===== src/rtl/window_scan_ctrl_if.sv =====
// Stream and result handshake bundle for window_scan_ctrl.
// master = upstream/downstream host side, slave = the controller.
interface window_scan_ctrl_if #(
    parameter int CNT_W = 8
);
    logic             start;
    logic             in_valid;
    logic             in_ready;
    logic             shift_en;
    logic             pad_zero;
    logic             out_valid;
    logic             out_ready;
    logic [3:0]       corner_type;
    logic [CNT_W-1:0] out_row;
    logic [CNT_W-1:0] out_col;
    logic             busy;
    logic             frame_done;

    modport master (
        output start, in_valid, out_ready,
        input  in_ready, shift_en, pad_zero, out_valid, corner_type,
               out_row, out_col, busy, frame_done
    );

    modport slave (
        input  start, in_valid, out_ready,
        output in_ready, shift_en, pad_zero, out_valid, corner_type,
               out_row, out_col, busy, frame_done
    );
endinterface


===== src/rtl/window_scan_ctrl.sv =====
// Raster-scan sequencer for the 3x3 window datapath: fill, run, zero-padded flush.
// Optional WSC_STALL_CNT_EN adds a saturating output-stall cycle counter port.
module window_scan_ctrl #(
    parameter int IMG_W = 8,
    parameter int IMG_H = 8,
    parameter int CNT_W = 8
) (
    input  logic        clk,
    input  logic        rst,
`ifdef WSC_STALL_CNT_EN
    output logic [15:0] stall_cnt,
`endif
    window_scan_ctrl_if.slave bus
);

    // state | meaning
    // IDLE  | waiting for start
    // FILL  | priming line buffers, first IMG_W+1 pixels, no results
    // RUN   | one result per accepted pixel
    // FLUSH | IMG_W+1 advances with zero fed into the line buffers
    // DONE  | waiting for the last result to be taken
    typedef enum logic [2:0] {IDLE, FILL, RUN, FLUSH, DONE} state_t;

    localparam logic [CNT_W-1:0] W_LAST = CNT_W'(IMG_W - 1);
    localparam logic [CNT_W-1:0] H_LAST = CNT_W'(IMG_H - 1);
    localparam logic [CNT_W-1:0] W_CNT  = CNT_W'(IMG_W);

    state_t           state;
    logic [CNT_W-1:0] in_row, in_col;
    logic [CNT_W-1:0] res_row, res_col;
    logic [CNT_W-1:0] flush_cnt;
    logic             out_valid_q, pad_zero_q, busy_q, frame_done_q;
    logic [3:0]       corner_q;
    logic [CNT_W-1:0] out_row_q, out_col_q;
    logic             in_ready_c, adv, produce, out_hs;

    function automatic logic [3:0] corner_of(input logic [CNT_W-1:0] r, input logic [CNT_W-1:0] c);
        logic top, bot, left, right;
        top   = (r == '0);
        bot   = (r == H_LAST);
        left  = (c == '0);
        right = (c == W_LAST);
        if (top && left)        return 4'd1;
        else if (top && right)  return 4'd2;
        else if (bot && left)   return 4'd5;
        else if (bot && right)  return 4'd6;
        else if (left)          return 4'd3;
        else if (right)         return 4'd4;
        else if (top || bot)    return 4'd7;
        else                    return 4'd8;
    endfunction

    always_comb begin
        in_ready_c = 1'b0;
        adv        = 1'b0;
        case (state)
            FILL: begin
                in_ready_c = 1'b1;
                adv        = bus.in_valid;
            end
            RUN: begin
                in_ready_c = !out_valid_q || bus.out_ready;
                adv        = bus.in_valid && in_ready_c;
            end
            FLUSH:   adv = !out_valid_q || bus.out_ready;
            default: ;
        endcase
    end

    assign produce = adv && (state == RUN || state == FLUSH);
    assign out_hs  = out_valid_q && bus.out_ready;

    always_ff @(posedge clk) begin
        if (rst) begin
            state        <= IDLE;
            in_row       <= '0;
            in_col       <= '0;
            res_row      <= '0;
            res_col      <= '0;
            flush_cnt    <= '0;
            out_valid_q  <= 1'b0;
            pad_zero_q   <= 1'b0;
            busy_q       <= 1'b0;
            frame_done_q <= 1'b0;
            corner_q     <= '0;
            out_row_q    <= '0;
            out_col_q    <= '0;
        end else begin
            frame_done_q <= 1'b0;

            // A producing advance wins over a plain handshake: no bubble on reload.
            if (produce) begin
                out_valid_q <= 1'b1;
                out_row_q   <= res_row;
                out_col_q   <= res_col;
                corner_q    <= corner_of(res_row, res_col);
                if (res_col == W_LAST) begin
                    res_col <= '0;
                    if (res_row != H_LAST) res_row <= res_row + 1'b1;
                end else begin
                    res_col <= res_col + 1'b1;
                end
            end else if (out_hs) begin
                out_valid_q <= 1'b0;
                corner_q    <= '0;
            end

            if (adv && state != FLUSH) begin
                if (in_col == W_LAST) begin
                    in_col <= '0;
                    if (in_row != H_LAST) in_row <= in_row + 1'b1;
                end else begin
                    in_col <= in_col + 1'b1;
                end
            end

            case (state)
                IDLE: if (bus.start) begin
                    state   <= FILL;
                    busy_q  <= 1'b1;
                    in_row  <= '0;
                    in_col  <= '0;
                    res_row <= '0;
                    res_col <= '0;
                end
                // Pixel index IMG_W sits at (1,0): accepting it completes the fill.
                FILL: if (adv && in_row == CNT_W'(1) && in_col == '0) state <= RUN;
                RUN: if (adv && in_row == H_LAST && in_col == W_LAST) begin
                    state      <= FLUSH;
                    pad_zero_q <= 1'b1;
                    flush_cnt  <= W_CNT;
                end
                FLUSH: if (adv) begin
                    if (flush_cnt == '0) begin
                        state      <= DONE;
                        pad_zero_q <= 1'b0;
                    end else begin
                        flush_cnt <= flush_cnt - 1'b1;
                    end
                end
                DONE: if (out_hs) begin
                    state        <= IDLE;
                    busy_q       <= 1'b0;
                    frame_done_q <= 1'b1;
                end
                default: state <= IDLE;
            endcase
        end
    end

`ifdef WSC_STALL_CNT_EN
    always_ff @(posedge clk) begin
        if (rst)                                         stall_cnt <= '0;
        else if (state == IDLE && bus.start)             stall_cnt <= '0;
        else if (out_valid_q && !bus.out_ready && stall_cnt != 16'hFFFF)
                                                         stall_cnt <= stall_cnt + 1'b1;
    end
`endif

    assign bus.in_ready    = in_ready_c;
    assign bus.shift_en    = adv;
    assign bus.pad_zero    = pad_zero_q;
    assign bus.out_valid   = out_valid_q;
    assign bus.corner_type = corner_q;
    assign bus.out_row     = out_row_q;
    assign bus.out_col     = out_col_q;
    assign bus.busy        = busy_q;
    assign bus.frame_done  = frame_done_q;

endmodule


===== src/flat_wrapper.sv =====
// flat-port wrapper written by rule: the top's interface ports become plain ports
module window_scan_ctrl_flat 
#(
    parameter int IMG_W = 8,
    parameter int IMG_H = 8,
    parameter int CNT_W = 8
)
  (clk, rst, bus_start, bus_in_valid, bus_out_ready, bus_in_ready, bus_shift_en, bus_pad_zero, bus_out_valid, bus_corner_type, bus_out_row, bus_out_col, bus_busy, bus_frame_done);
  window_scan_ctrl_if #(.CNT_W(CNT_W)) bus_i ();
  input  logic clk;
  input  logic rst;
  input wire logic [$bits(bus_i.start)-1:0] bus_start;
  input wire logic [$bits(bus_i.in_valid)-1:0] bus_in_valid;
  input wire logic [$bits(bus_i.out_ready)-1:0] bus_out_ready;
  output wire logic [$bits(bus_i.in_ready)-1:0] bus_in_ready;
  output wire logic [$bits(bus_i.shift_en)-1:0] bus_shift_en;
  output wire logic [$bits(bus_i.pad_zero)-1:0] bus_pad_zero;
  output wire logic [$bits(bus_i.out_valid)-1:0] bus_out_valid;
  output wire logic [$bits(bus_i.corner_type)-1:0] bus_corner_type;
  output wire logic [$bits(bus_i.out_row)-1:0] bus_out_row;
  output wire logic [$bits(bus_i.out_col)-1:0] bus_out_col;
  output wire logic [$bits(bus_i.busy)-1:0] bus_busy;
  output wire logic [$bits(bus_i.frame_done)-1:0] bus_frame_done;
  assign bus_i.start = bus_start;
  assign bus_i.in_valid = bus_in_valid;
  assign bus_i.out_ready = bus_out_ready;
  assign bus_in_ready = bus_i.in_ready;
  assign bus_shift_en = bus_i.shift_en;
  assign bus_pad_zero = bus_i.pad_zero;
  assign bus_out_valid = bus_i.out_valid;
  assign bus_corner_type = bus_i.corner_type;
  assign bus_out_row = bus_i.out_row;
  assign bus_out_col = bus_i.out_col;
  assign bus_busy = bus_i.busy;
  assign bus_frame_done = bus_i.frame_done;
  window_scan_ctrl #(.IMG_W(IMG_W), .IMG_H(IMG_H), .CNT_W(CNT_W)) u_core (.clk(clk), .rst(rst), .bus(bus_i));
endmodule

===== config.mk =====
export PLATFORM = ihp-sg13g2
export DESIGN_NAME = window_scan_ctrl_flat
export DESIGN_NICKNAME = d
export VERILOG_FILES = /design/src/rtl/window_scan_ctrl_if.sv /design/src/rtl/window_scan_ctrl.sv /design/src/flat_wrapper.sv
export SDC_FILE = /design/constraint.sdc
export NUM_CORES = 1
export LEC_CHECK = 0
export BUFFER_PORTS_ARGS = -buffer_cell sg13g2_buf_2
export CAP_MARGIN = 20
export CORE_MARGIN = 35
export CORE_UTILIZATION = 48
export DETAILED_ROUTE_END_ITERATION = 6
export GPL_TIMING_DRIVEN = 0
export PLACE_DENSITY = 0.68
export RECOVER_POWER = 50
export SETUP_SLACK_MARGIN = 0.02
export SLEW_MARGIN = 20
export SYNTH_ARGS = -nofsm -noshare
export SYNTH_HDL_FRONTEND = slang
export SYNTH_SLANG_ARGS = --single-unit

===== constraint.sdc =====
create_clock -name clk -period 1.5 [get_ports clk]
set_clock_uncertainty 0.05 [all_clocks]
set_input_delay 0 -clock clk [delete_from_list [all_inputs] [get_ports clk]]
set_output_delay 0 -clock clk [all_outputs]
set_load 0.01 [all_outputs]

# Word-level counts from Yosys, hierarchy flattened
# Cells that the tools add are included.
[totals] reg_bits=67 input_bits=5 output_inout_bits=26 elab_cells=116
[classes] addsub=5 n_eq_ne=19 n_mux=49 bitwise=1 reduce_logical=29
[ops] operator="8-bit 2-to-1 mux" n=21
[ops] operator="4-bit 2-to-1 mux" n=9
[ops] operator="8-bit by 1-bit adder with 8-bit output (second input constant)" n=4
[ops] operator="8-bit by 3-bit == test with 1-bit output (second input constant)" n=4
[ops] operator="8-bit logical NOT" n=4
[ops] operator="3-bit 2-to-1 mux" n=6
[ops] operator="8-bit by 3-bit inequality test with 1-bit output (second input constant)" n=2
[ops] operator="8-bit case mux with 2 select lines" n=1
[ops] operator="3-bit case mux with 5 select lines" n=1
[ops] operator="1-bit logical AND" n=12
[ops] operator="8-bit by 1-bit == test with 1-bit output (second input constant)" n=1
[ops] operator="2-bit inequality test (second input constant)" n=4
[ops] operator="4-bit AND reduction" n=2
[ops] operator="8-bit by 1-bit subtractor with 8-bit output (second input constant)" n=1
[ops] operator="1-bit 2-to-1 mux" n=7
[ops] operator="3-bit by 2-bit == test with 1-bit output (second input constant)" n=2
[ops] operator="2-bit by 1-bit inequality test with 1-bit output (second input constant)" n=3
[ops] operator="1-bit case mux with 2 select lines" n=3
[ops] operator="6-bit AND reduction" n=1
[ops] operator="2-bit nonzero test" n=3
[ops] operator="3-bit by 1-bit == test with 1-bit output (second input constant)" n=1
[ops] operator="3-bit == test (second input constant)" n=1
[ops] operator="3-bit logical NOT" n=1
[ops] operator="1-bit logical OR" n=3
[ops] operator="6 further kinds" n=6

# Longest topological paths before layout
[depth] ltp_word=10 ltp_mapped=8 depth_no_buf=5

# Worst setup path before layout
# OpenSTA, ideal clock, no wires.
[synth_path] kind="flip-flop to flip-flop" start="register u_core.in_col[3]" end="register u_core.in_row[3]" setup_ns=0.126 arrival_time_ns=1.104 required_ns=1.324 slack_ns=0.220 path_stages_with_launch=7 path_buffers=1 synth_period_minus_slack_ns=1.280 path_cell_list="dfrbpq_1 > buf_8 > nor4_2 > and3_1 > nand4_1 > or4_1 > a21oi_1"
[synth_via] elab_chain_len=5
[synth_lines] item="start: declaration" line_no="window_scan_ctrl.sv:29" text="logic [CNT_W-1:0] in_row, in_col;"
[synth_lines] item="start signal: assignment" line_no="window_scan_ctrl.sv:113" text="in_col <= in_col + 1'b1;"
[synth_lines] item="8-bit by 3-bit == test with 1-bit output *" line_no="window_scan_ctrl.sv:109" text="if (in_col == W_LAST) begin"
[synth_lines] item="8-bit 2-to-1 mux *" line_no="window_scan_ctrl.sv:109"
[synth_lines] item="8-bit 2-to-1 mux *" line_no="window_scan_ctrl.sv:108" text="if (adv && state != FLUSH) begin"
[synth_lines] item="8-bit 2-to-1 mux" line_no="window_scan_ctrl.sv:118" text="IDLE: if (bus.start) begin"
[synth_lines] item="8-bit 2-to-1 mux *" line_no="window_scan_ctrl.sv:117" text="case (state)"
[synth_lines] item="end signal: assignment" line_no="window_scan_ctrl.sv:111" text="if (in_row != H_LAST) in_row <= in_row + 1'b1;"
[synth_lines] item="end: declaration" line_no="window_scan_ctrl.sv:29"
# Mark *: on every way between the ends. The rest lies on a longest branch, timed or not.
# A chain may end at the register's enable or synchronous reset.

# Worst setup path after layout
[layout_path] start="register u_core.state[0]" end="register u_core.in_col[3]"
[layout_via] elab_chain_len=6 elab_cells_between_ends=10 cone_classes="4 x eq/ne; 4 x mux; 2 x reduce/logical"
[layout_lines] item="start: declaration" line_no="window_scan_ctrl.sv:28" text="state_t state;"
[layout_lines] item="start signal: assignment" line_no="window_scan_ctrl.sv:75" text="state <= IDLE;"
[layout_lines] item="start signal: assignment" line_no="window_scan_ctrl.sv:119" text="state <= FILL;"
[layout_lines] item="start signal: assignment" line_no="window_scan_ctrl.sv:127" text="FILL: if (adv && in_row == CNT_W'(1) && in_col == '0) state <= RUN;"
[layout_lines] item="3-bit by 2-bit == test with 1-bit output or 3-bit by 1-bit == test with 1-bit output (tied branches)" line_no="window_scan_ctrl.sv:56" text="case (state)"
[layout_lines] item="1-bit case mux with 3 select lines" line_no="window_scan_ctrl.sv:56"
[layout_lines] item="1-bit logical AND" line_no="window_scan_ctrl.sv:108"
[layout_lines] item="8-bit 2-to-1 mux" line_no="window_scan_ctrl.sv:108"
[layout_lines] item="8-bit 2-to-1 mux" line_no="window_scan_ctrl.sv:118"
[layout_lines] item="8-bit 2-to-1 mux *" line_no="window_scan_ctrl.sv:117"
# Marks and branches as above.

==> results.txt <==
Sequential Power Share: 61.8%
Main synth FF type: dfrbpq_1
final hold violation count: 0
Peak Freq: 0.707 GHz
worst hold path class: reg2reg
xor/xnor share of the synthesized area: 3.07%
clock root cell: buf_4
Switching Power: 0.616 mW
pin count of the biggest net entering global routing: 17
Well Taps: 0
FP Rows: 30
simple-gate portion of the synthesized area: 30.6%
worst skew pair latency: 0.33 ns
Worst R2R End: u_core.in_col[3]
final WL: 13300 um
Worst Path Arrival: 1.57 ns
Initial Util: 49.9%
share of cells above drive strength 1: 9.37%
DR pass1 iterations: 4
Seq cells post-synth: 67
die width: 188 um
Layout Nets: 581
Tot GR Track Use: 5.06%
R2R depth: 9
status: finished with violations
drt wl/cell: 22.7 um
Switching Share: 15.7%
Hold Startpoint: u_core.bus.corner_type[2]
vias after detailed routing: 3377
hold endpoint: u_core.bus.corner_type[2]
crit path cell chain: buf_2 > buf_4 > nor2b_2 > a21o_1 > nand4_1 > buf_2 > buf_4 > or3_2 > a21oi_1
Critical path origin: u_core.state[0]
die area: 0.0352 mm^2
critical path's slowest cell: or3_2
Final Setup Violations: 0
Worst-path clk slew: 0.03 ns
number of antenna diodes: 0
antenna violations before repair: 0
GRT overflow: 0
Worst path max stage delay: 0.18 ns
first-pass GRT wire length: 21200 um
number of buffers created by CTS: 17
Die Y: 188 um
Logic pwr share: 3.8%
Compound-Gate Fraction of Synth Area: 11.9%
Placeable Area: 0.0133 mm^2
worst r2r src: u_core.state[0]
largest family of logic cells by synthesized area: simple AND/OR/NAND/NOR gates
critical path peak fanout: 8
residual DRC count: 0
buffers plus inverters on the worst setup path: 4
Worst-Margin Slew: 0.343 ns
peak supply drop: 0.00797 V
Metal4 Wirelength: 425 um
IO Pins: 31
Critical Path Source Type: flop
Final HPWL DP: 9880 um
Max clock buf depth: 2
synth unique cells: 32
mapped cell area: 0.00663 mm^2
max layer used: Metal5
cell count after synthesis: 421
Max Transition Viols Final: 0
yosys warns: 1
GPL Wtd Cong: 0.489
Relative slew margins: 86.3%
antenna viol nets, final: 0
Synth area leader: dfrbpq_1
top cells by area, synth: dfrbpq_1 50%, a21oi_1 6.4%, nand2_1 6.0%
Leak: 344 nW
Yosys top cell area share: 49.5%
CP required: 1.65 ns
Seq/Total Area, Yosys: 49.5%
DR iter-0 viols: 117
CTS sink cnt: 67
power density cells: 475 mW/mm^2
CTS tree: built
max-fanout violation count: 1
area delta synth->final: 24.6%
multiplexer share of the synthesized area: 1.10%
Setup CP Type: reg2reg
internal power: 3.31 mW
Synth Area per Inst: 15.7 um^2
failing checks: fanout limit
WL Metal2: 7250 um
depth of the CTS H-tree: 4
number of max-cap violations: 0
post-layout min period: 1.41 ns
Metal3 Wirelength: 5640 um
element type at the critical path end: flop
Place WS: -0.196 ns
Via-to-Cell Ratio: 5.75
vias in the first global route: 3288
Clock Power Share: 34.4%
Hold Path Depth: 2
port buffer count: 29
Top Family by Delay on Critical Path: simple AND/OR/NAND/NOR gates
RSZ-0062 raised after global routing: yes
Reg2Reg Setup Slack: 0.09 ns
setup TNS: 0 ns
worst setup margin: 0.0855 ns
period utilization: 94.3%
-- sequential cells by signal, summed over array words and instances, names as in the netlist --
signal and cells:
u_core.bus.out_col 8, u_core.bus.out_row 8, u_core.flush_cnt 8, u_core.in_col 8, u_core.in_row 8, u_core.res_col 8
u_core.res_row 8, u_core.bus.corner_type 4, u_core.state 3, u_core.bus.busy 1, u_core.bus.frame_done 1, u_core.bus.out_valid 1
u_core.bus.pad_zero 1
-- cells in the mapped netlist (7+ instances only) --
cell type,n
nand3_1,17
inv_1,14
buf_1,14
and3_1,10
and2_1,15
nor3_1,14
and4_1,7
nand4_1,13
nor2_1,39
nor2b_1,9
xor2_1,9
o21ai_1,24
nand2_1,55
dfrbpq_1,67
nor4_1,9
a21oi_1,47
-- placed cells by master, fill, tap and decap left out, types with 10 or more instances in the layout --
master    count
a21oi_1      46
and2_1       15
and3_1       10
buf_1        61
buf_2        15
buf_8        19
dfrbpq_1     67
inv_1        27
nand2_1      55
nand3_1      17
nand4_1      13
nor2_1       36
nor3_1       13
o21ai_1      24
tiehi        67
-- metrics by stage --
stage	instance area [um^2]	total power [mW]	hold WS [ns]	std cells	util, %
5_1_grt	8260	4.05	0.235	587	62.2
3_5_place_dp	7500	2.57	0.180	534	56.5
2_1_floorplan	7110	2.53	0.0496	487	-
6_report	8260	3.92	0.239	587	62.2
4_1_cts	8150	3.93	0.232	576	61.4
3_3_place_gp	7370	2.56	0.180	516	55.5
-- power by group through the flow --
stage                     logic, mW  clock network [mW]  registers (mW)
final                         0.148                1.35            2.43
after global routing          0.164                1.46            2.42
after global placement        0.110                   0            2.45
after CTS                     0.132                1.38            2.43
after detailed placement      0.118                   0            2.45
after floorplan              0.0765                   0            2.45
-- kinds of logic (layout without fill, tap and decap cells) --
| kind of cell | count (synthesis) | count (layout) |
|---|---|---|
| and+or+nand+nor | 218 | 218 |
| AOI/OAI and AO/OA | 83 | 83 |
| DFF | 67 | 67 |
| buffers and inverters | 34 | 134 |
| xor gates and xnor gates | 14 | 14 |
| muxes | 4 | 4 |
| other | 1 | 67 |
-- metal layers --
| layer | vias to the layer above | GRT usage (%) |
|---|---|---|
| Metal1 | 1795 | - |
| Metal2 | 1499 | 12.9 |
| Metal3 | 81 | 7.86 |
| Metal4 | 2 | 0 |
| Metal5 | - | 0 |
-- what timing repair did --
action | 4_1_cts | 5_1_grt
hold endpoints to repair | 12 | 0
gates resized for setup | 17 | 15
setup buffers | 8 | 11
setup endpoints to repair | 43 | 44
hold buffers | 4 | 0
pin swaps | 2 | 4
-- worst min-delay path, cell delays in order, from the launching register on --
cell	delay, ns
dfrbpq_1	0.17
nand2_1	0.03
a21oi_1	0.05
-- worst max path at each step --
stage,end,slack [ns],depth (start not counted)
global placement,u_core.in_row[3],0.04,6
finish,u_core.in_col[3],0.09,9
floorplan,u_core.in_row[3],0.22,6
CTS,u_core.flush_cnt[3],0.02,7
detailed placement,u_core.in_col[1],-0.20,10
global route,u_core.in_col[3],-0.007,9
-- final cells by class --
| cell class | count | area, um^2 |
|---|---|---|
| timing repair buffer | 70 | 639 |
| multi-input combinational | 319 | 3140 |
| inverter | 15 | 83.5 |
| tie | 67 | 486 |
| clock buffer | 17 | 392 |
| sequential | 67 | 3280 |
| buffer | 19 | 163 |
| clock inverter | 13 | 70.8 |
| fill | 738 | 5020 |
(Power assumes the default switching activity.)
